## src/rtl/button_conditioner.sv

```systemverilog
// -----------------------------------------------------------------------------
// button_conditioner
//
// Front-end stage for the five board push-buttons. Each button is brought into
// the clk domain through a two-flop synchroniser and then debounced: the
// conditioned level only follows the synchronised input once the input has
// disagreed with the current level for DEBOUNCE_CYCLES consecutive cycles.
// A one-cycle press strobe accompanies every debounced 0->1 change.
//
// Parameters
//   DEBOUNCE_CYCLES  consecutive disagreeing cycles needed to change the level
//                    (legal 2 .. 2^24)
//   CNT_W            counter width, 2^CNT_W >= DEBOUNCE_CYCLES
//
// Ports
//   clk        system clock, all state changes on its rising edge
//   rst_n      asynchronous active-low reset, clears every register
//   btn_in     raw buttons, asynchronous to clk
//              bit0 btnc, bit1 btnl, bit2 btnu, bit3 btnr, bit4 btnd
//   btn_level  debounced level per button, same bit order
//   btn_press  one-cycle strobe per button on each debounced rising change
//
// Interface semantics: there is no valid/ready handshake. btn_level is a
// registered level valid every cycle; btn_press is a registered strobe that is
// high for exactly one cycle, coincident with the cycle btn_level first reads 1.
// Consumers need no backpressure; a strobe missed is simply lost.
// -----------------------------------------------------------------------------
module button_conditioner #(
  parameter int DEBOUNCE_CYCLES = 1000000,
  parameter int CNT_W           = 20
) (
  input  logic       clk,
  input  logic       rst_n,
  input  logic [4:0] btn_in,
  output logic [4:0] btn_level,
  output logic [4:0] btn_press
);

  localparam int                NUM_BTN  = 5;
  localparam logic [CNT_W-1:0] CNT_LAST = CNT_W'(DEBOUNCE_CYCLES - 1);
  localparam logic [CNT_W-1:0] CNT_ONE  = CNT_W'(1);

  logic [NUM_BTN-1:0] sync1;
  logic [NUM_BTN-1:0] sync2;
  logic [NUM_BTN-1:0] level;
  logic [NUM_BTN-1:0] press;
  logic [CNT_W-1:0]   cnt [NUM_BTN];

  always_ff @(posedge clk or negedge rst_n) begin
    if (!rst_n) begin
      sync1 <= '0;
      sync2 <= '0;
      level <= '0;
      press <= '0;
      for (int i = 0; i < NUM_BTN; i++) begin
        cnt[i] <= '0;
      end
    end else begin
      sync1 <= btn_in;
      sync2 <= sync1;
      for (int i = 0; i < NUM_BTN; i++) begin
        if (sync2[i] == level[i]) begin
          // Input agrees with the level: any partial count from a glitch is
          // discarded so separate glitches never add up.
          cnt[i]   <= '0;
          press[i] <= 1'b0;
        end else if (cnt[i] == CNT_LAST) begin
          // Disagreement has lasted the full threshold: adopt the new level.
          // The strobe carries the new value, so only a rise produces one.
          level[i] <= sync2[i];
          cnt[i]   <= '0;
          press[i] <= sync2[i];
        end else begin
          // cnt stops at CNT_LAST, so it can never wrap.
          cnt[i]   <= cnt[i] + CNT_ONE;
          press[i] <= 1'b0;
        end
      end
    end
  end

  assign btn_level = level;
  assign btn_press = press;

endmodule
```

## config.mk

```make
export PLATFORM = asap7
export DESIGN_NAME = button_conditioner
export DESIGN_NICKNAME = d
export VERILOG_FILES = /design/src/rtl/button_conditioner.sv
export SDC_FILE = /design/constraint.sdc
export NUM_CORES = 1
export LEC_CHECK = 0
export BUFFER_PORTS_ARGS = -buffer_cell BUFx2_ASAP7_75t_R
export CORE_MARGIN = 1
export CORE_UTILIZATION = 65
export CORNER = WC
export CTS_CLUSTER_SIZE = 16
export DETAILED_ROUTE_END_ITERATION = 10
export GPL_ROUTABILITY_DRIVEN = 0
export PLACE_DENSITY = 0.86
export SYNTH_ARGS = -nofsm -noshare
export SYNTH_HDL_FRONTEND = slang
export SYNTH_SLANG_ARGS = --single-unit
```

## constraint.sdc

```tcl
# times in ps, capacitances in fF
create_clock -name clk -period 850 [get_ports clk]
set_clock_uncertainty 5 [all_clocks]
set_input_delay 170 -clock clk [delete_from_list [all_inputs] [get_ports clk]]
set_output_delay 170 -clock clk [all_outputs]
set_load 2 [all_outputs]
```

### After elaboration in Yosys (flattened, before gate mapping)

Cells that the tools add are included.

| operators by class | value |
|---|---|
| add/subtract/negate cells | 5 |
| $mul | 0 |
| divide/modulo/power cells | 0 |
| order comparisons | 0 |
| eq/ne operators | 10 |
| shift-type cells | 0 |
| multiplexer cells | 20 |
| bitwise logic cells | 5 |
| reduce and logical (&&, ||, !) cells | 5 |

Operators with widths:

| cell | count |
|---|---|
| $mux 20 | 10 |
| $add 20x1->20 const B | 5 |
| $eq 20x20->1 const B | 5 |
| $mux 1 | 10 |
| $reduce_and 2->1 | 5 |
| $eq 1x1->1 | 5 |
| $not 1->1 | 5 |

| word-level totals | value |
|---|---|
| register bits after elaboration | 120 |
| latch bits | 0 |
| memory bits (writable) | 0 |
| bits in read-only memories | 0 |
| output and inout bits | 10 |
| word-level logic and storage cells | 58 |
| memories | 0 |

### Logic depth before layout (Yosys ltp)

Gate-level depths: netlist of run 1.

| depth | value |
|---|---|
| depth in word-level cells | 3 |
| gate-level depth with buffers | 7 |

### Least setup slack after synthesis of run 1

Ideal clock, no wire load.

| timing path | value |
|---|---|
| kind | flip-flop to flip-flop |
| start | register cnt[20] (netlist name) |
| end | register cnt[39] (netlist name) |
| setup time | 10.6 ps |
| arrival | 430.4 ps |
| data required time | 834.4 ps |
| slack | 404.1 ps |
| stages on the path, launching flop included | 7 |
| buffers on the path | 2 |
| clock period less this slack | 445.9 ps |
| cells stage by stage | DFFASRHQNx1 -> OR5x2 -> OR2x2 -> OR4x1 -> BUFx6f -> OA211x2 -> BUFx6f |

| between the ends | value |
|---|---|
| longest elaborated chain between the ends | 3 |
| elaborated cells between the ends (all ways) | 4 |

Ends and longest elaborated chain:

| item | line | text |
|---|---|---|
| start: declaration | 47 | `logic [CNT_W-1:0] cnt [NUM_BTN];` |
| start signal: indexed assignment | 75 | `cnt[i] <= cnt[i] + CNT_ONE;` |
| $add 20x1->20 / $eq 20x20->1 (equally long branches) | 75, 67 |  |
| $mux 20 * | 67 | `end else if (cnt[i] == CNT_LAST) begin` |
| $mux 20 * | 62 | `if (sync2[i] == level[i]) begin` |

Every way passes the cells marked *; elsewhere a longest branch is shown, timed or not.
A chain may end at the register's enable or synchronous reset.

### Worst setup path in the final report of run 1

| timing path | value |
|---|---|
| start | register level[1] (netlist: btn_level[1]) |
| end | output port btn_level[1] |

RTL lines:

| item | line | text |
|---|---|---|
| start: declaration | 45 | `logic [NUM_BTN-1:0] level;` |
| start signal: indexed assignment | 70 | `level[i] <= sync2[i];` |
| end: declaration | 35 | `output logic [4:0] btn_level,` |

No word-level cell between the ends.

==> results of run 1 <==
-- per-stage QoR --
step | setup slack (ps) | cells | hold WS [ps] | util
final | 365 | 836 | 42.2 | 0.753
after global routing | 349 | 836 | 34.4 | 0.753
after CTS | 361 | 836 | 39.3 | 0.753
after detailed placement | 389 | 804 | 62.6 | 0.716
after global placement | 397 | 804 | 62.2 | 0.716
after floorplan | 404 | 740 | 62.2 | -
-- power breakdown --
| part | internal (W) | switching (W) |
|---|---|---|
| Clock | 0.0000888 | 0.0000515 |
| Combinational | 0.00000341 | 0.00000826 |
| Sequential | 0.0000779 | 0.00000237 |
-- layout make-up --
| class | instances | share of cell area |
|---|---|---|
| tie | 120 | 0.0506 |
| tap | 86 | 0.0242 |
| sequential | 120 | 0.438 |
| inverter | 79 | 0.0333 |
| multi-input combinational | 382 | 0.392 |
| clock buffer | 27 | 0.0452 |
| clock inverter | 5 | 0.00379 |
| timing repair buffer | 17 | 0.0125 |
-- logic make-up after synthesis --
group           share of synthesized area
compound gates                     0.0976
other cells                      0.000472
flops                               0.490
xor+xnor                           0.0450
simple gates                        0.297
buf+inv                            0.0699
-- layer usage --
| metal | up-vias | GRT usage |
|---|---|---|
| M1 | 2293 | - |
| M5 | 0 | 0.0198 |
| M3 | 399 | 0.216 |
| M2 | 3510 | 0.210 |
| M4 | 34 | 0.0314 |
| M7 | - | 0 |
| M6 | 0 | 0 |
-- flip-flops by register name, summed over array words and instances, names as in the netlist --
| signal | count |
|---|---|
| cnt | 100 |
| btn_level | 5 |
| btn_press | 5 |
| sync1 | 5 |
| sync2 | 5 |
-- cells in the final DEF (no fill, tap or decap), types with 2 or more instances in the layout --
cell and count:
NOR2x1 14, BUFx2 20, OA31x2 2, NOR3x1 7
AND5x1 15, AOI21x1 5, XOR2x2 12, AND3x1 56
TIEHIx1 120, XNOR2x2 14, OR3x1 41, OA211x2 12
AND4x1 29, OR4x2 2, AO31x2 9, AO21x1 11
BUFx10 19, OR2x2 23, INVx3 3, OAI21x1 28
OR5x1 15, INVx1 79, AND4x2 3, DFFASRHQNx1 120
AND2x2 14, INVx4 2, BUFx8 2, OR4x1 34
NAND2x1 32, OA21x2 3
-- how the worst min path moves through the flow --
stage	depth (start not counted)	endpoint
4_1_cts	1	sync1[2]
3_3_place_gp	1	sync2[2]
2_1_floorplan	1	sync2[0]
6_report	1	sync1[2]
5_1_grt	1	sync1[0]
3_5_place_dp	1	sync2[1]
==> results.md, run 1 <==
- Row count: 43
- Critical Path Source: btn_level[1]
- Clk slew on worst S/H paths: 21 ps
- Die area: 194 sq um
- Clock sinks: 120
- Worst setup path category: flip-flop to output port
- Placed cell area: 98.7 sq um
- Worst vdd ir: 0.00146 V
- Final Max Slew Viols: 0
- Most instantiated cells after synthesis: DFFASRHQNx1, INVx1, AND3x1, OR3x1
- Top-area cell type share of the netlist area: 0.490
- M3 wire len: 846 um
- Final hold vios: 0
- Final setup viols: 0
- Min cycle time layout: 485 ps
- Post-DRT Antenna Nets: 0
- Cell area after layout: 104 sq um
- Worst Reg-to-Reg Cells: 4
- Core area: 138 sq um
- Fin crit share: 0.571
- Ys async rst share: 1.00
- Max-Cap Viols: 0
- Yosys warning count: 1
- RSZ-0062 raised after global routing: no
- Crit path DAT: 310 ps
- Via Count: 6236
- Largest net degree at the start of global routing: 77
- CP top delay family: flip-flops
- Yosys top cell by area: DFFASRHQNx1
- Pleak: 996 nW
- Slowest stage delay, CP: 110 ps
- Reg area: 45.5 sq um
- Postcts setup bufs: 0
- WP depth: 2
- CP cell instances: INVx1 -> BUFx2
- First-pass GRT wire length: 2550 um
- Status: completed
- Chip height: 13.9 um
- H-Tree Depth: 4
- Buffers & Inverters on Critical Path: 2
- Syn Area/Cell: 0.149 sq um
- Chip Width: 13.9 um
- Num CTS Buffers: 17
- Cell area after synthesis: 92.8 sq um
- Root buffer cell: BUFx4
- I/O pin count: 17
- GRT Total Usage: 0.0979
- Reg2reg end: cnt[78]
- Post-layout nets: 744
- Wirelength per Cell: 1.80 um
- Worst reg2reg startpoint: cnt[60]
- Post_cts resized: 0
- Max FO, Critical Path: 3
- Fillers: 617
- Fmax: 2060 MHz
- Hold Path Class: input port to flip-flop
- 1st-iter DRT viols: 180
- Clock buffer depth: 2
- Total Power: 0.000233 W
- Setup tns final: 0 ps
- Port bufs: 16
- Critical Path RT: 675 ps
- Hold_buf cts: 0
- Routed wire length: 1500 um
- Synth-to-layout area growth: 11.9%
- Vias in the first global route: 5747
- Worst-skew pair later-pin latency: 124 ps
- Most common cell in the netlist: DFFASRHQNx1
- M4 routed WL: 133 um
- Area of the multi-input gates: 40.7 sq um
- M2 Routed Length: 501 um
- Yosys reg bits: 120
- Worst Hold Launch: btn_in[2]
- R2R setup slack: 379 ps
- Vias/cell: 7.46
- PD cells: 2250 nW/um^2
- CP endpoint kind: output port
- Number of antenna diodes: 0
- Least-Margin Pin Slew: 224 ps
- Main synth FF type: DFFASRHQNx1
- Area contributors post-synth: DFFASRHQNx1, AND3x1, OR3x1, OR4x1, INVx1
- Post-synth cell types: 29
- # DRC: 0
- Max_slew headroom: 0.300
- Share of layout cells above drive strength 1: 0.192
- 1st-pass router iterations: 4
- Sequential element share of the synthesized area: 0.490
- CTS tree: done
- Initial Util: 0.673
- CP max-delay cell: DFFASRHQNx1
- Dpl hpwl: 1030 um
- CP startpoint kind: flip-flop
- Worst setup path endpoint: btn_level[1]
- Post-synthesis instance total: 621
- Top sig layer: M5
- Gr ovfl total: 0
(Power assumes the default switching activity.)
==> run 2, diff against run 1 <==
--- a/config.mk
+++ b/config.mk
@@ -7,12 +7,12 @@
 export LEC_CHECK = 0
 export BUFFER_PORTS_ARGS = -buffer_cell BUFx2_ASAP7_75t_R
 export CORE_MARGIN = 1
-export CORE_UTILIZATION = 65
+export CORE_UTILIZATION = 56
 export CORNER = WC
 export CTS_CLUSTER_SIZE = 16
 export DETAILED_ROUTE_END_ITERATION = 10
 export GPL_ROUTABILITY_DRIVEN = 0
-export PLACE_DENSITY = 0.86
+export PLACE_DENSITY = 0.79
 export SYNTH_ARGS = -nofsm -noshare
 export SYNTH_HDL_FRONTEND = slang
 export SYNTH_SLANG_ARGS = --single-unit
==> constraint.sdc (replaced) <==
# times in ps, capacitances in fF
create_clock -name clk -period 390 [get_ports clk]
set_clock_uncertainty 5 [all_clocks]
set_input_delay 78 -clock clk [delete_from_list [all_inputs] [get_ports clk]]
set_output_delay 78 -clock clk [all_outputs]
set_load 2 [all_outputs]
==> results.md, run 2 (synthesis results as in run 1) <==
- Initial Util: 0.571
- Fin util: 0.725
- CP endpoint kind: flip-flop
- Final WS setup: -20.8 ps
- Chip Width: 14.9 um
- Fillers: 744
- Share of layout cells above drive strength 1: 0.348
- Clock buffer depth: 2
- GRT Total Usage: 0.0985
- Max FO, Critical Path: 5
- Row count: 47
- Fmax: 2430 MHz
- Final setup viols: 40
- Routed wire length: 1780 um
- Root buffer cell: BUFx4
- Post-DRT Antenna Nets: 0
- Vias/cell: 7.01
- PD cells: 4460 nW/um^2
- CTS tree: done
- Post-layout nets: 909
- Worst vdd ir: 0.00254 V
- Critical Path RT: 473 ps
- Pleak: 1280 nW
- Fin crit share: 1.05
- 1st-pass router iterations: 4
- Reg with most FFs: cnt
- Min cycle time layout: 411 ps
- Port bufs: 16
- Wirelength per Cell: 1.76 um
- Vias in the first global route: 6475
- H-Tree Depth: 4
- Final Max Slew Viols: 0
- CP startpoint kind: flip-flop
- Max reg flops: 100
- I/O pin count: 17
- Clk slew on worst S/H paths: 22 ps
- Clock sinks: 120
- Gr ovfl total: 0
- Pre-CTS setup slack: -12.5 ps
- Worst setup path category: flip-flop to flip-flop
- Max-Cap Viols: 0
- RSZ-0062 raised after global routing: yes
- Number of antenna diodes: 0
- First-pass GRT wire length: 2950 um
- Area of the multi-input gates: 41.6 sq um
- Crit path DAT: 494 ps
- Hold Path Class: input port to async pin
- Dpl hpwl: 1230 um
- Largest net degree at the start of global routing: 37
- Min Hold Slack: 9.67 ps
- Reg area: 45.5 sq um
- Die area: 221 sq um
- Core area: 162 sq um
- Most common cell after layout, fill and taps aside: BUFx2
- Status: finished with violations
- Chip height: 14.9 um
- # DRC: 0
- Least-Margin Pin Slew: 242 ps
- Synth-to-layout area growth: 27.0%
- Failing checks: setup timing
- 1st-iter DRT viols: 206
- Most frequent cells in the layout: BUFx2, DFFASRHQNx1, TIEHIx1, INVx1, AND3x1
- Via Count: 7076
- Final hold vios: 0
- Worst-skew pair later-pin latency: 123 ps
- Num CTS Buffers: 17
- Max_slew headroom: 0.242
[run 2: where the power goes]
| group | switching [W] | internal (W) | leakage (nW) |
|---|---|---|---|
| logic | 0.0000223 | 0.0000132 | 948 |
| clock network | 0.000120 | 0.000196 | 104 |
| registers | 0.00000283 | 0.000170 | 226 |
[run 2: what timing repair did]
action | in CTS | in global routing
cloned | 1 | 2
resized for setup | 11 | 7
endpoints found under the setup margin | 39 | 57
endpoints found under the hold margin | 41 | 3
pin swaps | 20 | 33
hold buffers | 14 | 3
setup buffers | 9 | 18
[run 2: area by class of cell]
cell class	instances	area share
clock inverters	8	0.00594
clock buffers	24	0.0389
tie cells	120	0.0446
repair buffers	179	0.119
inverters	79	0.0293
flip-flops and latches	120	0.386
multi-input cells	385	0.353
well taps	94	0.0233
[run 2: metrics by stage]
step / power [W] / area, sq um / instances / TNS, ps
6_report: 0.000526 / 118 / 1009 / -344
5_1_grt: 0.000540 / 118 / 1009 / -590
4_1_cts: 0.000525 / 116 / 986 / -177
3_5_place_dp: 0.000209 / 108 / 930 / -136
3_3_place_gp: 0.000208 / 108 / 930 / -41.3
2_1_floorplan: 0.000197 / 98.6 / 740 / -731
[run 2: path summary, 6_finish.rpt]
kind | from | cells past startpoint | slack (ps) | endpoint
setup / recovery | cnt[61] | 5 | -21 | cnt[77]
hold / removal | rst_n | 3 | 10 | cnt[31]
setup reg to reg | cnt[61] | 5 | -21 | cnt[77]
hold reg to reg | sync1[2] | 1 | 56 | sync2[2]
max in group asynchronous | rst_n | 3 | 257 | cnt[39]
min in group clk | btn_in[0] | 4 | 28 | sync1[0]
[run 2: metal layers]
metal | vias to the layer above | GRT usage | wire length, um
M5 | 0 | 0.0242 | 29
M1 | 2630 | - | -
M3 | 442 | 0.216 | 993
M7 | - | 0 | 0
M6 | 0 | 0 | 0
M4 | 38 | 0.0220 | 144
M2 | 3966 | 0.216 | 608
[run 2: critical path: stages (launching register included)]
cell,delay (ps)
DFFASRHQNx1,93
OR5x1,94
BUFx3,44
NOR3x1,47
AO31x2,48
AND4x1,44
==> run 3, diff against run 2 <==
--- a/config.mk
+++ b/config.mk
@@ -7,12 +7,13 @@
 export LEC_CHECK = 0
 export BUFFER_PORTS_ARGS = -buffer_cell BUFx2_ASAP7_75t_R
 export CORE_MARGIN = 1
-export CORE_UTILIZATION = 56
+export CORE_UTILIZATION = 58
 export CORNER = WC
+export CTS_BUF_LIST = BUFx8_ASAP7_75t_R
 export CTS_CLUSTER_SIZE = 16
 export DETAILED_ROUTE_END_ITERATION = 10
 export GPL_ROUTABILITY_DRIVEN = 0
-export PLACE_DENSITY = 0.79
+export PLACE_DENSITY = 0.81
 export SYNTH_ARGS = -nofsm -noshare
 export SYNTH_HDL_FRONTEND = slang
 export SYNTH_SLANG_ARGS = --single-unit
==> results.md, run 3 (synthesis results as in run 1) <==
- Reg with most FFs: cnt
- Reg2reg end: cnt[69]
- Clock buffer depth: 2
- Final Max Slew Viols: 0
- Post-DRT Antenna Nets: 0
- Dpl hpwl: 1200 um
- Routed wire length: 1700 um
- Failing checks: setup timing
- # DRC: 0
- Hold Path Class: input port to async pin
- GRT Total Usage: 0.0990
- 1st-iter DRT viols: 150
- Clock sinks: 120
- Setup tns final: -129 ps
- Max FO, Critical Path: 5
- I/O pin count: 17
- R2R setup slack: -22 ps
- Status: finished with violations
- Row count: 46
- Least-Margin Pin Slew: 147 ps
- Port bufs: 16
- Critical Path RT: 441 ps
- Worst reg2reg startpoint: cnt[60]
- CP startpoint kind: flip-flop
- Die area: 215 sq um
- Most common cell after layout, fill and taps aside: BUFx2
- PD cells: 3790 nW/um^2
- Final setup viols: 19
- Worst-skew pair later-pin latency: 89 ps
- Worst setup path category: flip-flop to flip-flop
- Via Count: 6932
- CP endpoint kind: flip-flop
- Min cycle time layout: 412 ps
- Fin crit share: 1.06
- 1st-pass router iterations: 4
- Most frequent cells in the layout: BUFx2, DFFASRHQNx1, TIEHIx1, INVx1, AND3x1
- Vias in the first global route: 6359
- Largest net degree at the start of global routing: 51
- RSZ-0062 raised after global routing: yes
- Worst vdd ir: 0.00196 V
- Core area: 156 sq um
- First-pass GRT wire length: 2810 um
- Synth-to-layout area growth: 24.0%
- Worst Reg-to-Reg Cells: 5
- Vias/cell: 6.99
- Pre-CTS setup slack: -22.7 ps
- Pleak: 1220 nW
- Max reg flops: 100
- Wirelength per Cell: 1.71 um
- Number of antenna diodes: 0
- Total Power: 0.000436 W
- Cell count after placement: 927
- Gr ovfl total: 0
- Initial Util: 0.594
- Share of layout cells above drive strength 1: 0.334
- CTS tree: done
- Root buffer cell: BUFx8
- H-Tree Depth: 4
- Max-Cap Viols: 0
- Post-layout nets: 895
- Clk slew on worst S/H paths: 21 ps
- Max_slew headroom: 0.542
- Chip Width: 14.6 um
- Fmax: 2430 MHz
- Final WS setup: -22.3 ps
- Crit path DAT: 463 ps
- Chip height: 14.6 um
- Final hold vios: 0
- Final Instance Count excl. Fillers: 992
- Num CTS Buffers: 17
## run 3: how the worst max path moves through the flow
| stage | start | end | slack [ps] | depth (start not counted) |
|---|---|---|---|---|
| 6_report | cnt[60] | cnt[69] | -22 | 5 |
| 3_5_place_dp | cnt[64] | cnt[69] | -23 | 5 |
| 3_3_place_gp | cnt[24] | cnt[37] | -14 | 5 |
| 4_1_cts | cnt[60] | cnt[69] | -15 | 5 |
| 5_1_grt | cnt[64] | cnt[69] | -24 | 5 |
| 2_1_floorplan | cnt[20] | cnt[39] | -51 | 6 |
## run 3: layout make-up
cell class / instances / area [sq um]
repair buffers: 166 / 12.9
clock inverters: 14 / 0.846
fillers: 736 / 41.2
inverters: 79 / 3.47
clock buffers: 17 / 2.97
multi-input cells: 384 / 41.5
well taps: 92 / 2.68
flip-flops and latches: 120 / 45.5
tie cells: 120 / 5.25
## run 3: repair_timing
action / CTS / global route
hold buffers: 5 / 0
endpoints found under the setup margin: 36 / 50
cloned: 1 / 1
setup buffers: 15 / 13
pin swaps: 19 / 26
endpoints found under the hold margin: 5 / 0
gates resized for setup: 13 / 7
## run 3: worst max-delay path: stages (launching register included)
cell	delay, ps
DFFASRHQNx1	92
OR5x1	99
BUFx3	42
OR3x1	55
XNOR2x2	50
AND3x1	36
## run 3: layer usage
metal  up-vias  wire (um)  global-route usage
M3         482        919               0.213
M5           0         30              0.0246
M1        2598          -                   -
M2        3808        580               0.220
M7           -          0                   0
M6           0          0                   0
M4          44        169              0.0242
## run 3: power breakdown
group          leakage [nW]  internal [W]  switching (W)  total [W]
Combinational           927     0.0000121      0.0000218  0.0000348
Clock                  66.7      0.000123       0.000106   0.000229
Sequential              226      0.000170     0.00000284   0.000173
Total                  1220      0.000304       0.000131   0.000436
## run 3: per-stage QoR
stage | area, sq um | util | hold WS (ps)
after global placement | 108 | 0.691 | 62.7
after floorplan | 98.6 | - | 44.8
after CTS | 114 | 0.729 | 9.05
after detailed placement | 108 | 0.691 | 62.6
after global routing | 115 | 0.736 | 5.72
final | 115 | 0.736 | 7.83
